The PDK used here is ASAP7 with modified .lib files: the timing, capacitance and power values were changed, while the .lef, .gds and wire RC files are unchanged. All results below are for the modified .lib, and differ from what the original PDK gives.

<file path="src/rtl/stopwatch_lap_recorder.sv">
// rtl/stopwatch_lap_recorder.sv - lap capture FIFO with drop counting.
// Define STOPWATCH_LAP_DELTA_EN to store lap deltas (mod MAX+1) instead of raw counts.
module stopwatch_lap_recorder #(
  parameter int DATA_WIDTH = 16,
  parameter int MAX        = 99,
  parameter int DEPTH      = 4
) (
  input  logic                          clk,
  input  logic                          reset,
  input  logic [DATA_WIDTH-1:0]         count_in,
  input  logic                          lap,
  input  logic                          clear,
  output logic                          out_valid,
  input  logic                          out_ready,
  output logic [DATA_WIDTH-1:0]         out_data,
  output logic [7:0]                    out_seq,
  output logic [$clog2(DEPTH):0]        level,
  output logic [7:0]                    drop_cnt
);

  localparam int AW = $clog2(DEPTH);
  localparam int LW = AW + 1;
  localparam logic [LW-1:0] FULL_LEVEL = LW'(DEPTH);

  logic [DATA_WIDTH-1:0] mem_data [DEPTH];
  logic [7:0]            mem_seq  [DEPTH];
  logic [AW-1:0]         rd_ptr;
  logic [AW-1:0]         wr_ptr;
  logic [LW-1:0]         level_q;
  logic [7:0]            lap_seq;
  logic [7:0]            drop_q;

  logic                  lap_ev;
  logic                  pop;
  logic                  full;
  logic                  push;
  logic                  drop;
  logic [DATA_WIDTH-1:0] lap_value;

  assign lap_ev = lap & ~clear;
  assign pop    = out_valid & out_ready & ~clear;
  assign full   = (level_q == FULL_LEVEL);
  assign push   = lap_ev & (~full | pop);
  assign drop   = lap_ev & full & ~pop;

`ifdef STOPWATCH_LAP_DELTA_EN
  localparam int DW1 = DATA_WIDTH + 1;
  localparam logic [DATA_WIDTH:0] MAX_P1 = DW1'(MAX + 1);

  logic [DATA_WIDTH-1:0] prev_lap;
  logic [DATA_WIDTH:0]   wide_delta;
  logic                  delta_msb_unused;

  // One extra bit keeps count_in + MAX + 1 from wrapping before the subtract.
  always_comb begin
    wide_delta = '0;
    if (count_in >= prev_lap)
      wide_delta = {1'b0, count_in} - {1'b0, prev_lap};
    else
      wide_delta = {1'b0, count_in} + MAX_P1 - {1'b0, prev_lap};
  end

  assign lap_value        = wide_delta[DATA_WIDTH-1:0];
  assign delta_msb_unused = wide_delta[DATA_WIDTH];

  always_ff @(posedge clk) begin
    if (reset || clear)
      prev_lap <= '0;
    else if (lap_ev)
      prev_lap <= count_in;
  end
`else
  assign lap_value = count_in;
`endif

  always_ff @(posedge clk) begin
    if (!reset && push) begin
      mem_data[wr_ptr] <= lap_value;
      mem_seq[wr_ptr]  <= lap_seq;
    end
  end

  always_ff @(posedge clk) begin
    if (reset || clear) begin
      rd_ptr  <= '0;
      wr_ptr  <= '0;
      level_q <= '0;
      lap_seq <= '0;
      drop_q  <= '0;
    end else begin
      if (push)
        wr_ptr <= wr_ptr + 1'b1;
      if (pop)
        rd_ptr <= rd_ptr + 1'b1;
      if (lap_ev)
        lap_seq <= lap_seq + 8'd1;
      if (drop && drop_q != 8'hFF)
        drop_q <= drop_q + 8'd1;
      case ({push, pop})
        2'b10:   level_q <= level_q + 1'b1;
        2'b01:   level_q <= level_q - 1'b1;
        default: level_q <= level_q;
      endcase
    end
  end

  // Head is shown only while valid so the empty/reset state reads as zero.
  assign out_valid = (level_q != '0);
  assign out_data  = out_valid ? mem_data[rd_ptr] : '0;
  assign out_seq   = out_valid ? mem_seq[rd_ptr]  : 8'd0;
  assign level     = level_q;
  assign drop_cnt  = drop_q;

endmodule

</file>
<file path="config.mk">
export PLATFORM = asap7
export DESIGN_NAME = stopwatch_lap_recorder
export DESIGN_NICKNAME = d
export VERILOG_FILES = /design/src/rtl/stopwatch_lap_recorder.sv
export SDC_FILE = /design/constraint.sdc
export NUM_CORES = 1
export LEC_CHECK = 0
export BC_NLDM_LIB_FILES = /design/modified/asap7sc7p5t_AO_RVT_FF_nldm_211120.lib /design/modified/asap7sc7p5t_INVBUF_RVT_FF_nldm_220122.lib /design/modified/asap7sc7p5t_OA_RVT_FF_nldm_211120.lib /design/modified/asap7sc7p5t_SIMPLE_RVT_FF_nldm_211120.lib /design/modified/asap7sc7p5t_SEQ_RVT_FF_nldm_220123.lib
export BUFFER_PORTS_ARGS = -buffer_cell BUFx4_ASAP7_75t_R
export CAP_MARGIN = 5
export CELL_PAD_IN_SITES_DETAIL_PLACEMENT = 1
export CELL_PAD_IN_SITES_GLOBAL_PLACEMENT = 1
export CORE_ASPECT_RATIO = 0.6
export CORE_MARGIN = 1.2
export CORE_UTILIZATION = 52
export CORNER = BC
export CTS_BUF_LIST = BUFx4_ASAP7_75t_R
export CTS_CLUSTER_DIAMETER = 8
export DETAILED_ROUTE_END_ITERATION = 10
export PLACE_DENSITY_LB_ADDON = 0.05
export SETUP_SLACK_MARGIN = 20.0
export SYNTH_ARGS = -nofsm -noshare
export SYNTH_HDL_FRONTEND = slang
export SYNTH_SLANG_ARGS = --single-unit
</file>
<file path="constraint.sdc">
# times in ps, capacitances in fF
create_clock -name clk -period 590 [get_ports clk]
set_input_delay 118 -clock clk [delete_from_list [all_inputs] [get_ports clk]]
set_output_delay 118 -clock clk [all_outputs]
set_load 2 [all_outputs]
</file>
<file path="asap7_excerpts/config.mk">
# Excerpt of asap7/config.mk
# A value set with ?= is a default, which the design's own settings replace.
export DONT_USE_CELLS          = *x1p*_ASAP7* *xp*_ASAP7*
export DONT_USE_CELLS          += SDF* ICG*
export IO_PLACER_H             ?= M4
export IO_PLACER_V             ?= M5
export PLACE_DENSITY ?= 0.60
export MIN_ROUTING_LAYER       ?= M2
export MIN_CLK_ROUTING_LAYER   ?= M4
export MAX_ROUTING_LAYER       ?= M7
</file>
<file path="asap7_excerpts/tech.lef">
# Excerpt of asap7/lef/asap7_tech_1x_201209.lef
LAYER M2
  TYPE ROUTING ;
  DIRECTION HORIZONTAL ;
  WIDTH 0.018 ;
  PITCH 0.045 0.036 ;
END M2
LAYER M3
  TYPE ROUTING ;
  DIRECTION VERTICAL ;
  PITCH 0.036 ;
  WIDTH 0.018 ;
END M3
LAYER M4
  TYPE ROUTING ;
  DIRECTION HORIZONTAL ;
  PITCH 0.048 ;
  WIDTH 0.024 ;
END M4
LAYER M5
  TYPE ROUTING ;
  DIRECTION VERTICAL ;
  PITCH 0.048 ;
  WIDTH 0.024 ;
END M5
LAYER M6
  TYPE ROUTING ;
  DIRECTION HORIZONTAL ;
  PITCH 0.064 ;
  WIDTH 0.032 ;
END M6
LAYER M7
  TYPE ROUTING ;
  DIRECTION VERTICAL ;
  PITCH 0.064 ;
  WIDTH 0.032 ;
  TYPE ROUTING ;
  DIRECTION VERTICAL ;
END M7
# Excerpt of asap7/lef/asap7sc7p5t_28_R_1x_220121a.lef
SITE asap7sc7p5t
  CLASS CORE ;
  SIZE 0.054 BY 0.270 ;
END asap7sc7p5t
</file>
<file path="asap7_excerpts/setRC.tcl">
# Excerpt of asap7/setRC.tcl
# kohm/um and fF/um, for estimates until the routed wires are extracted.
set_layer_rc -layer M2 -resistance 4.62311E-02 -capacitance 1.84542E-01
set_layer_rc -layer M3 -resistance 3.63251E-02 -capacitance 1.53955E-01
set_layer_rc -layer M4 -resistance 2.03083E-02 -capacitance 1.89434E-01
set_layer_rc -layer M5 -resistance 1.93005E-02 -capacitance 1.71593E-01
set_layer_rc -layer M6 -resistance 1.18619E-02 -capacitance 1.76146E-01
set_layer_rc -layer M7 -resistance 1.25311E-02 -capacitance 1.47030E-01
set_wire_rc -signal -resistance 3.23151E-02 -capacitance 1.73323E-01
set_wire_rc -clock -resistance 5.13971E-02 -capacitance 1.44549E-01
</file>
<file path="asap7_excerpts/modified/cells.lib">
/* modified .lib: these are not the original PDK's values */
/* An excerpt, not the whole library; the values are the modified ones that the flow read. Cells:
   for some kinds of gate, the type with the most instances after synthesis of the first run. It
   also covers part of the worst setup path after synthesis of the first run. Some of that path's
   arcs have their delay table, with only the index points near the path's slews and loads. Further
   tables are examples, with their first few index points only. All files have the units and
   conditions of the first. Everything else is left out. */
/* /design/modified/asap7sc7p5t_AO_RVT_FF_nldm_211120.lib (modified) */
library (asap7sc7p5t_AO_RVT_FF_nldm_211120) {
  delay_model : table_lookup;
  capacitive_load_unit (1,ff);
  leakage_power_unit : "1pW";
  time_unit : "1ps";
  voltage_unit : "1V";
  nom_voltage : 0.77;
  lu_table_template (delay_template_7x7_x1) {
    variable_1 : input_net_transition;
    variable_2 : total_output_net_capacitance;
  }
  cell (AO21x1_ASAP7_75t_R) {
    area : 0.08748;
    leakage_power () {
      value : 162.39;
    }
    pin (Y) {
      direction : output;
      function : "(A1 * A2) + (B)";
      max_capacitance : 46.08;
      timing () {
        related_pin : "A1";
        timing_sense : positive_unate;
        timing_type : combinational;
        cell_rise (delay_template_7x7_x1) {
          index_1 ("5, 10");
          index_2 ("0.72, 1.44");
          values ( \
            "19.3196, 22.8837", \
            "20.6953, 24.2651" \
          );
        }
      }
    }
    pin (A1) {
      direction : input;
      capacitance : 0.79361;
    }
    pin (A2) {
      direction : input;
      capacitance : 0.811741;
    }
    pin (B) {
      direction : input;
      capacitance : 0.812113;
    }
  }
}
/* /design/modified/asap7sc7p5t_INVBUF_RVT_FF_nldm_220122.lib (modified) */
library (asap7sc7p5t_INVBUF_RVT_FF_nldm_211120) {
  lu_table_template (delay_template_7x7_x1) {
    variable_1 : input_net_transition;
    variable_2 : total_output_net_capacitance;
  }
  cell (BUFx2_ASAP7_75t_R) {
    area : 0.0729;
    leakage_power () {
      value : 100.895;
    }
    pin (Y) {
      direction : output;
      function : "A";
      max_capacitance : 92.16;
    }
    pin (A) {
      direction : input;
      capacitance : 0.646287;
    }
  }
  cell (BUFx3_ASAP7_75t_R) {
    area : 0.08748;
    pin (Y) {
      direction : output;
      function : "A";
      max_capacitance : 92.16;
      timing () {
        related_pin : "A";
        timing_sense : positive_unate;
        timing_type : combinational;
        cell_rise (delay_template_7x7_x1) {
          index_1 ("20, 40, 80");
          index_2 ("5.76, 11.52, 23.04");
          values ( \
            "30.3877, 38.2312, 53.5594", \
            "35.8501, 43.8312, 59.0915", \
            "43.0147, 51.0261, 66.378" \
          );
        }
      }
    }
    pin (A) {
      direction : input;
      capacitance : 0.776735;
    }
  }
  cell (BUFx6f_ASAP7_75t_R) {
    area : 0.1458;
    pin (Y) {
      direction : output;
      function : "A";
      max_capacitance : 184.32;
      timing () {
        related_pin : "A";
        timing_sense : positive_unate;
        timing_type : combinational;
        cell_rise (delay_template_7x7_x1) {
          index_1 ("20, 40, 80, 160");
          index_2 ("11.52, 23.04, 46.08");
          values ( \
            "29.6878, 37.7721, 53.3372", \
            "35.0435, 43.1249, 58.7647", \
            "42.0594, 50.1535, 65.6047", \
            "50.8127, 59.0454, 74.6639" \
          );
        }
      }
    }
    pin (A) {
      direction : input;
      capacitance : 1.49314;
    }
  }
  cell (INVx1_ASAP7_75t_R) {
    area : 0.04374;
    leakage_power () {
      value : 41.4226;
    }
    pin (Y) {
      direction : output;
      function : "!A";
      max_capacitance : 46.08;
      timing () {
        related_pin : "A";
        timing_sense : negative_unate;
        timing_type : combinational;
        cell_rise (delay_template_7x7_x1) {
          index_1 ("5, 10");
          index_2 ("0.72, 1.44");
          values ( \
            "5.81731, 8.02926", \
            "7.47277, 9.91282" \
          );
        }
      }
    }
    pin (A) {
      direction : input;
      capacitance : 0.779436;
    }
  }
}
/* /design/modified/asap7sc7p5t_OA_RVT_FF_nldm_211120.lib (modified) */
library (asap7sc7p5t_OA_RVT_FF_nldm_211120) {
  lu_table_template (delay_template_7x7_x1) {
    variable_1 : input_net_transition;
    variable_2 : total_output_net_capacitance;
  }
  power_lut_template (power_template_7x7_x1) {
    variable_1 : input_transition_time;
    variable_2 : total_output_net_capacitance;
  }
  cell (OA21x2_ASAP7_75t_R) {
    area : 0.10206;
    leakage_power () {
      value : 181.141;
    }
    pin (Y) {
      direction : output;
      function : "(A1 * B) + (A2 * B)";
      max_capacitance : 92.16;
      timing () {
        related_pin : "A2";
        timing_sense : positive_unate;
        timing_type : combinational;
        cell_rise (delay_template_7x7_x1) {
          index_1 ("20, 40");
          index_2 ("1.44, 2.88");
          values ( \
            "24.9213, 28.188", \
            "29.7327, 33.0848" \
          );
        }
      }
      internal_power () {
        related_pin : "B";
        when : "(!A1 * A2)";
        rise_power (power_template_7x7_x1) {
          index_1 ("5, 10, 20");
          index_2 ("1.44, 2.88");
          values ( \
            "0.298485, 0.312298", \
            "0.290374, 0.303271", \
            "0.283836, 0.293065" \
          );
        }
      }
    }
    pin (A1) {
      direction : input;
      capacitance : 0.667826;
    }
    pin (A2) {
      direction : input;
      capacitance : 0.700369;
    }
    pin (B) {
      direction : input;
      capacitance : 0.687227;
    }
  }
}
/* /design/modified/asap7sc7p5t_SIMPLE_RVT_FF_nldm_211120.lib (modified) */
library (asap7sc7p5t_SIMPLE_RVT_FF_nldm_250407) {
  lu_table_template (delay_template_7x7) {
    variable_1 : input_net_transition;
    variable_2 : total_output_net_capacitance;
  }
  power_lut_template (power_template_7x7) {
    variable_1 : input_transition_time;
    variable_2 : total_output_net_capacitance;
  }
  cell (AND2x2_ASAP7_75t_R) {
    area : 0.08748;
    cell_leakage_power : 162.673;
    leakage_power () {
      value : 162.673;
    }
    pin (Y) {
      direction : output;
      function : "(A * B)";
      max_capacitance : 92.16;
    }
    pin (A) {
      direction : input;
      capacitance : 0.667322;
    }
    pin (B) {
      direction : input;
      capacitance : 0.680873;
    }
  }
  cell (AND5x1_ASAP7_75t_R) {
    area : 0.11664;
    pin (Y) {
      direction : output;
      function : "(A * B * C * D * E)";
      max_capacitance : 368.64;
      timing () {
        related_pin : "E";
        timing_sense : positive_unate;
        timing_type : combinational;
        cell_rise (delay_template_7x7) {
          index_1 ("20, 40, 80");
          index_2 ("5.76, 11.52");
          values ( \
            "88.9204, 120.424", \
            "91.8898, 123.501", \
            "95.7096, 127.68" \
          );
        }
      }
    }
    pin (A) {
      direction : input;
      capacitance : 0.667622;
    }
    pin (B) {
      direction : input;
      capacitance : 0.614826;
    }
    pin (C) {
      direction : input;
      capacitance : 0.613159;
    }
    pin (D) {
      direction : input;
      capacitance : 0.612779;
    }
    pin (E) {
      direction : input;
      capacitance : 0.661278;
    }
  }
  cell (NAND2x1_ASAP7_75t_R) {
    area : 0.08748;
    cell_leakage_power : 146.046;
    leakage_power () {
      value : 146.046;
    }
    pin (Y) {
      direction : output;
      function : "(!A) + (!B)";
      max_capacitance : 46.08;
      timing () {
        related_pin : "A";
        timing_sense : negative_unate;
        timing_type : combinational;
        cell_rise (delay_template_7x7) {
          index_1 ("5, 10, 20");
          index_2 ("0.72, 1.44, 2.88");
          values ( \
            "10.0814, 12.6844, 17.7441", \
            "12.2122, 14.8307, 19.9248", \
            "15.9826, 19.0982, 24.3932" \
          );
        }
      }
      internal_power () {
        related_pin : "B";
        rise_power (power_template_7x7) {
          index_1 ("5, 10, 20");
          index_2 ("0.72, 1.44, 2.88");
          values ( \
            "0.391078, 0.427575, 0.460968", \
            "0.356686, 0.388351, 0.425181", \
            "0.344528, 0.363471, 0.388884" \
          );
        }
      }
    }
    pin (A) {
      direction : input;
      capacitance : 1.26241;
    }
    pin (B) {
      direction : input;
      capacitance : 1.26424;
    }
  }
  cell (NOR2x1_ASAP7_75t_R) {
    area : 0.08748;
    cell_leakage_power : 52.7538;
    leakage_power () {
      value : 52.7538;
    }
    pin (Y) {
      direction : output;
      function : "(!A * !B)";
      max_capacitance : 46.08;
      timing () {
        related_pin : "A";
        timing_sense : negative_unate;
        timing_type : combinational;
        cell_rise (delay_template_7x7) {
          index_1 ("5, 10");
          index_2 ("0.72, 1.44, 2.88");
          values ( \
            "9.12969, 11.6715, 16.6431", \
            "10.7696, 13.3926, 18.389" \
          );
        }
      }
    }
    pin (A) {
      direction : input;
      capacitance : 1.18749;
    }
    pin (B) {
      direction : input;
      capacitance : 1.20357;
    }
  }
  cell (OR3x1_ASAP7_75t_R) {
    area : 0.08748;
    cell_leakage_power : 139.061;
    leakage_power () {
      value : 139.061;
    }
    pin (Y) {
      direction : output;
      function : "(A) + (B) + (C)";
      max_capacitance : 46.08;
      timing () {
        related_pin : "A";
        timing_sense : positive_unate;
        timing_type : combinational;
        cell_rise (delay_template_7x7) {
          index_1 ("5, 10");
          index_2 ("0.72, 1.44, 2.88");
          values ( \
            "16.0767, 19.4264, 25.7049", \
            "18.3414, 21.6954, 27.986" \
          );
        }
      }
    }
    pin (A) {
      direction : input;
      capacitance : 0.719065;
    }
    pin (B) {
      direction : input;
      capacitance : 0.674506;
    }
    pin (C) {
      direction : input;
      capacitance : 0.710895;
    }
  }
  cell (XNOR2x2_ASAP7_75t_R) {
    area : 0.16038;
    cell_leakage_power : 225.373;
    leakage_power () {
      value : 225.373;
    }
    pin (Y) {
      direction : output;
      function : "(A * B) + (!A * !B)";
      max_capacitance : 92.16;
      timing () {
        related_pin : "A";
        timing_sense : non_unate;
        timing_type : combinational;
        cell_rise (delay_template_7x7) {
          index_1 ("5, 10, 20");
          index_2 ("1.44, 2.88, 5.76");
          values ( \
            "27.1632, 30.1335, 35.4663", \
            "28.6768, 31.6542, 36.9816", \
            "31.3259, 34.2995, 39.6406" \
          );
        }
      }
    }
    pin (A) {
      direction : input;
      capacitance : 1.26622;
    }
    pin (B) {
      direction : input;
      capacitance : 1.18678;
    }
  }
}
/* /design/modified/asap7sc7p5t_SEQ_RVT_FF_nldm_220123.lib (modified) */
library (asap7sc7p5t_SEQ_RVT_FF_nldm_220123) {
  lu_table_template (delay_template_7x7) {
    variable_1 : input_net_transition;
    variable_2 : total_output_net_capacitance;
  }
  power_lut_template (passive_power_template_7x1) {
    variable_1 : input_transition_time;
  }
  cell (DFFHQNx1_ASAP7_75t_R) {
    area : 0.2916;
    leakage_power () {
      value : 331.536;
    }
    pin (QN) {
      direction : output;
      function : "IQN";
      max_capacitance : 46.08;
      timing () {
        related_pin : "CLK";
        timing_sense : non_unate;
        timing_type : rising_edge;
        cell_rise (delay_template_7x7) {
          index_1 ("5, 10, 20");
          index_2 ("0.72, 1.44, 2.88");
          values ( \
            "42.8687, 47.0995, 54.0168", \
            "44.8663, 49.0465, 55.9717", \
            "48.1225, 52.3558, 59.2718" \
          );
        }
      }
    }
    pin (CLK) {
      direction : input;
      capacitance : 0.464589;
      internal_power () {
        when : "(!D * !QN)";
        fall_power (passive_power_template_7x1) {
          index_1 ("5, 10, 20");
          values ( \
            "0.620447, 0.615439, 0.610982" \
          );
        }
      }
    }
    pin (D) {
      direction : input;
      capacitance : 0.553001;
    }
    ff (IQN,IQNN) {
      clocked_on : "CLK";
      next_state : "!D";
    }
  }
}
</file>
# results with the modified .lib
# Word-level counts from Yosys, hierarchy flattened
# Memories as Yosys holds them, arrays and structs flattened. A register that Yosys moved wholly into a read port is not among the register bits.
# Cells that the tools add are included.
[classes] add_sub_neg=6 eq_ne=4 mux=9 bitwise=10 n_reduce_logical=6
[ops] cell="$add A8 B1 Y8 const B" count=2
[ops] cell="$mux W16" count=1
[ops] cell="$mux W2" count=4
[ops] cell="$mux W8" count=1
[ops] cell="$ne A8 B8 Y1 const B" count=1
[ops] cell="$and A1 B1 Y1" count=6
[ops] cell="$pmux W3 S2" count=1
[ops] cell="$add A2 B1 Y2 const B" count=2
[ops] cell="$add A3 B1 Y3 const B" count=1
[ops] cell="$eq A3 B3 Y1 const B" count=1
[ops] cell="$not A1 Y1" count=3
[ops] cell="$reduce_bool A3 Y1" count=1
[ops] cell="$sub A3 B1 Y3 const B" count=1
[ops] cell="$eq A2 B1 Y1 const B" count=1
[ops] cell="$eq A2 B2 Y1 const B" count=1
[ops] cell="$logic_and A1 B1 Y1" count=2
[ops] cell="$mux W1" count=2
[ops] cell="$reduce_bool A2 Y1" count=1
[ops] cell="$logic_not A1 Y1" count=1
[ops] cell="$logic_or A1 B1 Y1" count=1
[ops] cell="$or A1 B1 Y1" count=1
[word_totals] register_bits=23 mem_bits_rw=96 inputBits=21 out_inout_bits=36 wordCells=42 n_memories=2
[memory_table] name="mem_data" depth=4 width=16 read_ports=1 rd_ports_with_merged_regs=1 write_ports=1 line_no="25" source="logic [DATA_WIDTH-1:0] mem_data [DEPTH];"
[memory_table] name="mem_seq" depth=4 width=8 read_ports=1 rd_ports_with_merged_regs=1 write_ports=1 line_no="26" source="logic [7:0] mem_seq [DEPTH];"

# Longest topological paths before layout
# Gate-level depths: netlist of the first run.
[depth] word_depth=8 ltp_mapped=8 depth_no_buf=5

# Worst setup path after synthesis of the first run
# Ideal clock, no wire load.
[synth_path] kind="in2reg" start="in lap" end="mem mem_seq[0][0]" arrival_ps=363.7 required_time_ps=570.6 setup_slack_ps=206.9 path_stages=6 n_path_buf=3 path_cell_list="BUFx2 AND2x4 AND5x1 BUFx6f BUFx3 OA21x2"
[synth_via] elab_chain_cells=5
[synth_rtl] element="start: declaration" line_no="11" source="input logic lap,"
[synth_rtl] element="$and A1 B1 Y1" line_no="40" source="assign lap_ev = lap & ~clear;"
[synth_rtl] element="$and A1 B1 Y1" line_no="43" source="assign push = lap_ev & (~full | pop);"
[synth_rtl] element="$logic_and A1 B1 Y1" line_no="77" source="if (!reset && push) begin"
[synth_rtl] element="$mux W1" line_no="77"
[synth_rtl] element="$mux W1 (not written as such)" line_no="79" source="mem_seq[wr_ptr] <= lap_seq;"
[synth_rtl] element="end: declaration" line_no="26"
# Every way passes these cells.

# The excerpt's cells in the synthesized netlist of the first run
[synth_cell_usage] lib_cell="DFFHQNx1" count=121 area_um2=35.284
[synth_cell_usage] lib_cell="NAND2x1" count=103 area_um2=9.010
[synth_cell_usage] lib_cell="INVx1" count=81 area_um2=3.543
[synth_cell_usage] lib_cell="OA21x2" count=74 area_um2=7.552
[synth_cell_usage] lib_cell="AO21x1" count=44 area_um2=3.849
[synth_cell_usage] lib_cell="AND2x2" count=40 area_um2=3.499
[synth_cell_usage] lib_cell="BUFx2" count=40 area_um2=2.916
[synth_cell_usage] lib_cell="NOR2x1" count=20 area_um2=1.750
[synth_cell_usage] lib_cell="XNOR2x2" count=7 area_um2=1.123
[synth_cell_usage] lib_cell="BUFx6f" count=7 area_um2=1.021
[synth_cell_usage] lib_cell="OR3x1" count=7 area_um2=0.612
[synth_cell_usage] lib_cell="BUFx3" count=2 area_um2=0.175
[synth_cell_usage] lib_cell="AND5x1" count=1 area_um2=0.117
[synth_cell_usage] lib_cell="types not in the excerpt (18)" count=106 area_um2=12.364
[synth_cell_usage] lib_cell="all cells" count=653 area_um2=82.814

# Slew, load and delay along the worst setup path after synthesis of the first run
# Ideal clock, no wire load.
[synth_path_start] kind="in2reg" input_arrival_ps=118.0
[synth_arcs] lib_cell="BUFx2" arc="A -> Y" edges="rise -> rise" input_transition_ps=0.0 output_load_fF=5.92 arc_delay_ps=26.7
[synth_arcs] lib_cell="AND2x4" arc="B -> Y" edges="rise -> rise" input_transition_ps=30.4 output_load_fF=8.12 arc_delay_ps=47.8
[synth_arcs] lib_cell="AND5x1" arc="E -> Y" edges="rise -> rise" input_transition_ps=32.5 output_load_fF=2.79 arc_delay_ps=74.5
[synth_arcs] lib_cell="BUFx6f" arc="A -> Y" edges="rise -> rise" input_transition_ps=48.9 output_load_fF=11.90 arc_delay_ps=36.9
[synth_arcs] lib_cell="BUFx3" arc="A -> Y" edges="rise -> rise" input_transition_ps=24.3 output_load_fF=8.13 arc_delay_ps=34.8
[synth_arcs] lib_cell="OA21x2" arc="A2 -> Y" edges="rise -> rise" input_transition_ps=29.2 output_load_fF=0.55 arc_delay_ps=25.1
[synth_capture] arrival_ps=363.7 required_time_ps=570.6 setup_slack_ps=206.9

# results with the modified .lib
==> results.yml, run 1 <==
grt:
  grt_overflow_total: 0
  grt_start_max_net_pins: 41
  grt_pass1_wl_mm: 2.599
  gr-usage-all-layers: 0.08772
  grt_pass1_vias: 5271
worst_setup_path:
  reg2reg_setup_slack_ps: 186
  crit_path_start_kind: "flip-flop"
  cp_cell_sequence: "INVx2 > OA211x2 > OA21x2 > BUFx4"
  cp_num_buf_inv: 2
  cp-end-kind: "output port"
  arrival_ps: 403
  cp_data_required_time_ps: 472
  critPathMaxFanout: 25
  cp_top_family: "flip-flops"
  slowest_stage: "DFFHQNx1"
  criticalPathCategory: "flip-flop to output port"
  cp_slowest_stage_delay_ps: 118
min_path:
  hold_path.class: "flip-flop to flip-flop"
die:
  start_util: 0.5409
  dieHeight_um: 12.18
  core-area_sq_um: 153.1
  ios: 57
  die-width_um: 18.69
  die_area_sq_um: 227.6
  rows: 35
sta:
  whs_ps: 58.49
  slew_headroom: 0.2422
  fin_crit_ps: 521.0
  fin_crit_sh: 0.8830
  slew_violations: 0
  tns_ps: 0
  setup_viol: 0
  hold_viol_final: 0
  fmax_mhz: 1919
  rsz0062_at_grt: "false"
  worst_clock_skew_ps: 5.496
  tightest_slew_ps: 242.5
detailed_routing:
  drc: 0
  dr_total_vias: 5494
  wl_m2_um: 743
  routedWlPerCell_um: 2.085
  post_drt_via_cell_ratio: 7.144
  wl_m4_um: 127
  wl_mm: 1.603
  first_pass_iters: 4
  ant_nets: 0
  drtIter0Drc: 126
  wl_m3_um: 700
synthesis:
  synth_area_leader_cell: "DFFHQNx1"
  synth-seq-area-share: 0.4261
  synth_nets: 674
  netlist_area_sq_um: 82.81
  ys_warn_count: 1
  ys_top_cells_by_area: "DFFHQNx1, NAND2x1, OA21x2"
  netlist_instances: 653
  yosysTopAreaCellShare: 0.4261
  avgSynthCellArea_sq_um: 0.1268
  synth.distinct_cells: 31
  ys_ff_latch: 121
place:
  hpwl_mm: 1.085
  globalplace.congestion: 0.5176
  port_buffers: 56
power:
  static-leakage-power_nw: 112.3
  peakVddDrop_mv: 2.800
  powerDensity_nw_per_um2: 7313
finish:
  final_common_cell: "DFFHQNx1"
  multi_input_area_sq_um: 39.93
  final_layout_size_suffix_gt1_frac: 0.4192
  final_cell_mix: "DFFHQNx1, NAND2x1, INVx1"
  nFillCells: 1108
  areaGrowthSynthToFinish_pct: 9.067
  finalNetCount: 707
  seq_area_sq_um: 35.31
  num_antenna_cells: 0
  final_core_util: 0.5900
job:
  max_cap_viol_count: 0
clock_network:
  path_clk_slew_ps: 25
  cts.sinks: 121
  clockBufferDepth: 2
  worstSkewPairLatency_ps: 86
  cts-root-buf: "BUFx4"
  cts_max_level: 4
  cts_tree: "built"
  ctsHoldBuffers: 0
  numCtsBuffers: 17
outcome:
  status: "finished clean"
[per-layer routing]
layer  global-route usage  vias up  part of all wire
M1                      -     2203                 -
M4                0.02917       44             0.079
M5                0.01672        0             0.020
M7                      0        -                 0
M2                 0.2248     3007              0.46
M6                      0        0                 0
M3                 0.1582      240              0.44
[cell type report]
cell class                 instances  share of cell area
sequential                       121              0.3910
multi-input combinational        400              0.4421
clock buffer                      17             0.01921
inverter                          83             0.04084
tap                               70             0.02260
clock inverter                    15             0.01162
timing repair buffer              63             0.07264
[Yosys cell counts, drive strengths merged]
| master | count |
|---|---|
| OR4 | 3 |
| NOR3 | 2 |
| AND3 | 9 |
| INV | 83 |
| NAND2 | 103 |
| DFFHQN | 121 |
| BUF | 49 |
| AND4 | 5 |
| XOR2 | 1 |
| AO21 | 51 |
| NAND3 | 2 |
| OR5 | 5 |
| NOR2 | 20 |
| XNOR2 | 7 |
| AOI21 | 2 |
| OAI21 | 4 |
| OR2 | 6 |
| AND2 | 42 |
| OR3 | 7 |
| OA21 | 74 |
| AND5 | 3 |
| OA211 | 53 |
| AO31 | 1 |
[logic make-up after synthesis]
group / share of synthesized area
and+or+nand+nor: 0.2322
AOI/OAI and AO/OA: 0.2322
buffers and inverters: 0.09401
DFF: 0.4261
xor gates and xnor gates: 0.01549
[registers in the layout (all words and copies together) (netlist names), named ones only]
register	cells
level	3
lap_seq	8
rd_ptr	2
mem_seq	32
drop_cnt	8
wr_ptr	2
mem_data	64
[power breakdown]
part	switching [W]	internal, W
Sequential	0.0000267	0.000300
Clock	0.000123	0.0000752
Combinational	0.0000425	0.0000927
Total	0.000192	0.000468
[worst register-to-register path, delay by kind of cell, from the launching register on]
kind,cells,stage delay [ps]
AND/OR/NAND/NOR,3,204
AO/OA/AOI/OAI,1,25
buffers and inverters,2,87
flip-flops,1,79
[through the flow]
stage / area [sq um] / instances / power [W] / setup slack, ps
finish: 90.32 / 769 / 0.0006605 / 69.01
detailed placement: 87.52 / 737 / 0.0004726 / 114.7
floorplan: 82.81 / 653 / 0.0004520 / 206.9
global route: 90.32 / 769 / 0.0006803 / 48.43
global placement: 87.52 / 737 / 0.0004705 / 119.2
CTS: 90.32 / 769 / 0.0006632 / 64.67
[path summary, 6_finish.rpt]
| check | end | start | depth (start not counted) |
|---|---|---|---|
| max | out_data[9] | flip-flop | 4 |
| min | drop_cnt[7] | drop_cnt[7] | 1 |
| max reg2reg | mem_seq[2][5] | level[0] | 6 |
| min reg2reg | drop_cnt[7] | drop_cnt[7] | 1 |
[timing repair]
| item | 4_1_cts | 5_1_grt |
|---|---|---|
| setup buffers | 0 | 0 |
| setup endpoints to repair | 8 | 0 |
| gates resized for setup | 1 | 0 |
(Power assumes the default switching activity.)
==> run 2, diff against run 1 <==
ABC_AREA = 1   (was not set)
CORE_UTILIZATION = 53   (was 52)
# results with the modified .lib
==> results.yml, run 2 <==
place:
  hpwl_mm: 1.070
  globalplace.congestion: 0.5169
  port_buffers: 56
  pre_cts_ws_ps: 108.9
worst_setup_path:
  criticalPathCategory: "flip-flop to output port"
  cp_data_required_time_ps: 472
  timing.rr.start: "level[0]"
  critPathMaxFanout: 25
  cp-end-kind: "output port"
  crit_path_start_kind: "flip-flop"
  arrival_ps: 417
clock_network:
  postCtsSetupBuffers: 0
  numCtsBuffers: 17
  path_clk_slew_ps: 24
  worstSkewPairLatency_ps: 86
  cts_max_level: 4
  clockBufferDepth: 2
  cts.sinks: 121
  cts-root-buf: "BUFx4"
  cts_tree: "built"
synthesis:
  ys_ff_latch: 121
  ys_warn_count: 1
  synth_nets: 727
  synth_area_leader_cell: "DFFHQNx1"
  synth.distinct_cells: 27
  netlist_instances: 706
  synth-main-ff-cell: "DFFHQNx1"
  synth_top_cells_by_count: "NAND2x1, DFFHQNx1, INVx1"
  yosysTopAreaCellShare: 0.3961
  synthArstFlopShare: 0
  netlist_area_sq_um: 89.07
  synth.most_common_cell: "NAND2x1"
  ys_top_cells_by_area: "DFFHQNx1, NAND2x1, OA21x2"
  avgSynthCellArea_sq_um: 0.1262
  synth-seq-area-share: 0.3961
finish:
  final_layout_size_suffix_gt1_frac: 0.3347
  areaGrowthSynthToFinish_pct: 6.352
  final_cell_mix: "NAND2x1, DFFHQNx1, INVx1"
  largest_reg_flops: 64
  top_register: "mem_data"
  num_antenna_cells: 0
  final_common_cell: "NAND2x1"
  reg_top3: "mem_data: 64 flops, mem_seq: 32 flops"
  nFillCells: 1217
  finalNetCount: 767
outcome:
  status: "finished clean"
detailed_routing:
  dr_total_vias: 5622
  post_drt_via_cell_ratio: 6.765
  wl_m4_um: 102
  drtIter0Drc: 182
  drc: 0
  ant_nets: 0
  wl_mm: 1.602
  first_pass_iters: 4
  wl_m2_um: 747
  routedWlPerCell_um: 1.928
  wl_m3_um: 720
die:
  rows: 36
  core-area_sq_um: 162.2
  ios: 57
  start_util: 0.5492
  dieHeight_um: 12.44
  die_area_sq_um: 238.1
  die-width_um: 19.14
grt:
  grt_start_max_net_pins: 49
  grt_pass1_vias: 5546
  grt_pass1_wl_mm: 2.632
  grt_overflow_total: 0
  gr-usage-all-layers: 0.08524
power:
  swShare: 0.2859
  pwr-share-seq: 0.482
  powerDensity_nw_per_um2: 7618
  static-leakage-power_nw: 107.2
  p_comb_frac: 0.254
  peakVddDrop_mv: 2.940
  p_int_w: 0.0005152
  clkPwrFrac: 0.264
  switching_power_w: 0.0002063
sta:
  layout_setup_ws_ps: 55.43
  tns_ps: 0
  tightest_slew_ps: 254.9
  worst_clock_skew_ps: 6.157
  slew_headroom: 0.2035
  fmax_mhz: 1871
  setup_viol: 0
  fin_crit_ps: 534.6
  hold_viol_final: 0
  rsz0062_at_grt: "false"
  whs_ps: 54.05
  fin_crit_sh: 0.9060
  slew_violations: 0
job:
  max_cap_viol_count: 0
min_path:
  worstHoldStart: "drop_cnt[7]"
  hold_path.class: "flip-flop to flip-flop"
run 2: per-layer routing:
metal	vias to the layer above	part of all wire	GRT usage
M5	0	0.019	0.01802
M2	3060	0.47	0.2063
M3	210	0.45	0.1617
M4	38	0.064	0.03053
M1	2314	-	-
M7	-	0	0
M6	0	0	0
run 2: stage by stage:
stage	util	area (sq um)	instances	total power (W)
4_1_cts	0.5841	94.73	831	0.0007241
6_report	0.5841	94.73	831	0.0007217
3_3_place_gp	0.5674	92.03	799	0.0005382
3_5_place_dp	0.5674	92.03	799	0.0005412
5_1_grt	0.5841	94.73	831	0.0007446
2_1_floorplan	-	89.07	706	0.0005142
run 2: what timing repair did:
action | in CTS | in global routing
setup endpoints to repair | 24 | 0
hold buffers | 0 | 0
gates resized for setup | 1 | 0
run 2: power by group through the flow:
stage / clock network, W / logic [W] / registers [W]
finish: 0.000190 / 0.000183 / 0.000348
global route: 0.000204 / 0.000191 / 0.000350
CTS: 0.000192 / 0.000184 / 0.000348
detailed placement: 0 / 0.000183 / 0.000358
global placement: 0 / 0.000181 / 0.000358
floorplan: 0 / 0.000159 / 0.000355
run 2: critical path, stage by stage (launching register included):
cell	delay (ps)
DFFHQNx1	123
INVx2	68
OA211x2	72
OAI21x1	16
INVx1	11
BUFx4	32
run 2: cell type report:
type                    instances  area, sq um  share of cell area
multi-input cells             429        43.20              0.4561
repair buffers                 60        6.182             0.06526
clock inverters                12       0.6415            0.006772
inverters                     117        5.249             0.05541
flip-flops and latches        121        35.31              0.3728
clock buffers                  20        2.041             0.02155
well taps                      72        2.100             0.02216
run 2: worst paths after layout:
check / end / slack [ps] / depth (start not counted)
hold / removal: drop_cnt[7] / 54 / 1
setup reg to reg: mem_seq[1][0] / 202 / 8
setup / recovery: out_data[2] / 55 / 5
hold reg to reg: drop_cnt[7] / 54 / 1
run 2: cell families after synthesis:
group,synth area share
simple gates,0.2336
xor+xnor,0.007202
compound gates,0.2442
buf+inv,0.1188
flops,0.3961
==> run 3, diff against run 2 <==
CELL_PAD_IN_SITES_DETAIL_PLACEMENT = not set   (was 1)
CELL_PAD_IN_SITES_GLOBAL_PLACEMENT = not set   (was 1)
CORE_UTILIZATION = 60   (was 53)
PLACE_DENSITY = 0.88   (was not set)
PLACE_DENSITY_LB_ADDON = not set   (was 0.05)
# results with the modified .lib
==> results.yml, run 3 (synthesis results as in run 2) <==
outcome:
  status: "finished clean"
die:
  start_util: 0.6196
  die_area_sq_um: 214.6
  rows: 34
  ios: 57
  die-width_um: 18.13
  core-area_sq_um: 143.8
  dieHeight_um: 11.84
detailed_routing:
  routedWlPerCell_um: 1.768
  dr_total_vias: 5727
  wl_mm: 1.462
  first_pass_iters: 3
  wl_m4_um: 141
  wl_m3_um: 688
  drc: 0
  drtIter0Drc: 110
  post_drt_via_cell_ratio: 6.925
  wl_m2_um: 590
  ant_nets: 0
power:
  p_int_w: 0.0005147
  clkPwrFrac: 0.269
  p_comb_frac: 0.251
  peakVddDrop_mv: 2.546
  pwr-share-seq: 0.479
  swShare: 0.2911
  static-leakage-power_nw: 107.7
  switching_power_w: 0.0002114
  powerDensity_nw_per_um2: 7664
grt:
  grt_overflow_total: 0
  gr-usage-all-layers: 0.08692
  grt_pass1_wl_mm: 2.431
  grt_start_max_net_pins: 49
  grt_pass1_vias: 5379
clock_network:
  cts.sinks: 121
  cts_max_level: 4
  path_clk_slew_ps: 24
  worstSkewPairLatency_ps: 86
  postCtsSetupBuffers: 0
  clockBufferDepth: 2
  cts-root-buf: "BUFx4"
  cts_tree: "built"
  numCtsBuffers: 17
  ctsHoldBuffers: 0
  cts_resized: 0
finish:
  final_common_cell: "NAND2x1"
  top_register: "mem_data"
  num_antenna_cells: 0
  final_layout_size_suffix_gt1_frac: 0.3360
  largest_reg_flops: 64
  final_core_util: 0.6591
  finalNetCount: 767
  areaGrowthSynthToFinish_pct: 6.384
  reg_top3: "mem_data: 64 flops, mem_seq: 32 flops"
  final_cell_mix: "NAND2x1, DFFHQNx1, INVx1"
  fin_area_sq_um: 94.76
place:
  port_buffers: 56
  placed_area_sq_um: 91.97
  pre_cts_ws_ps: 132.5
  hpwl_um: 977.8
  globalplace.congestion: 0.5361
worst_setup_path:
  crit_path_start_kind: "flip-flop"
  cp-end-kind: "output port"
  arrival_ps: 402
  cp_data_required_time_ps: 472
  critPathMaxFanout: 25
  criticalPathCategory: "flip-flop to output port"
sta:
  whs_ps: 53.19
  slew_violations: 0
  hold_viol_final: 0
  setup_viol: 0
  fin_crit_ps: 520.2
  rsz0062_at_grt: "false"
  tns_ps: 0
  worst_clock_skew_ps: 5.689
  fmax_mhz: 1922
  slew_headroom: 0.2037
  tightest_slew_ps: 254.8
  fin_crit_sh: 0.8817
  layout_setup_ws_ps: 69.81
job:
  max_cap_viol_count: 0
min_path:
  hold_path.class: "flip-flop to flip-flop"
## run 3: changes by cell type in the layout (fill, tap and decap cells not counted)
cell / change
INVx2: -4
INVx3: +4
INVx4: +2
BUFx3: -1
BUFx4: -1
BUFx6f: +1
INVx1: -1
## run 3: area by class of cell
| cell class | instances | area, sq um |
|---|---|---|
| Inverter | 117 | 5.234 |
| Clock buffer | 19 | 1.939 |
| Clock inverter | 13 | 0.8456 |
| Multi-Input combinational cell | 429 | 43.20 |
| Timing Repair Buffer | 60 | 6.240 |
| Tap cell | 68 | 1.983 |
| Sequential cell | 121 | 35.31 |
| Fill cell | 701 | 49.00 |
## run 3: routing by layer
layer / track usage / part of all wire / up-vias
M3: 0.1705 / 0.47 / 308
M4: 0.03407 / 0.096 / 53
M7: 0 / 0 / -
M1: - / - / 2314
M2: 0.1979 / 0.40 / 3052
M5: 0.02185 / 0.028 / 0
M6: 0 / 0 / 0
## run 3: stage by stage
stage | total power (W) | std cells
after detailed placement | 0.0005404 | 795
after CTS | 0.0007279 | 827
final | 0.0007262 | 827
after global placement | 0.0005373 | 795
after floorplan | 0.0005142 | 706
after global routing | 0.0007486 | 827
## run 3: worst paths after layout
check | cells past startpoint | slack, ps | end | from
max | 6 | 70 | out_seq[1] | flip-flop
min reg2reg | 1 | 53 | drop_cnt[7] | drop_cnt[7]
min | 1 | 53 | drop_cnt[7] | drop_cnt[7]
max reg2reg | 8 | 201 | mem_data[3][13] | level[0]
## run 3: worst max-delay path, cell delays in order, from the launching register on
cell	delay, ps
DFFHQNx1	50
BUFx3	43
INVx1	74
OA211x2	77
OAI21x1	18
INVx1	11
BUFx4	32
## run 3: power by group through the flow
stage | Clock, W | Combinational, W | Sequential, W
2_1_floorplan | 0 | 0.000159 | 0.000355
3_3_place_gp | 0 | 0.000180 | 0.000358
3_5_place_dp | 0 | 0.000182 | 0.000358
4_1_cts | 0.000197 | 0.000183 | 0.000348
5_1_grt | 0.000208 | 0.000191 | 0.000350
6_report | 0.000196 | 0.000183 | 0.000348
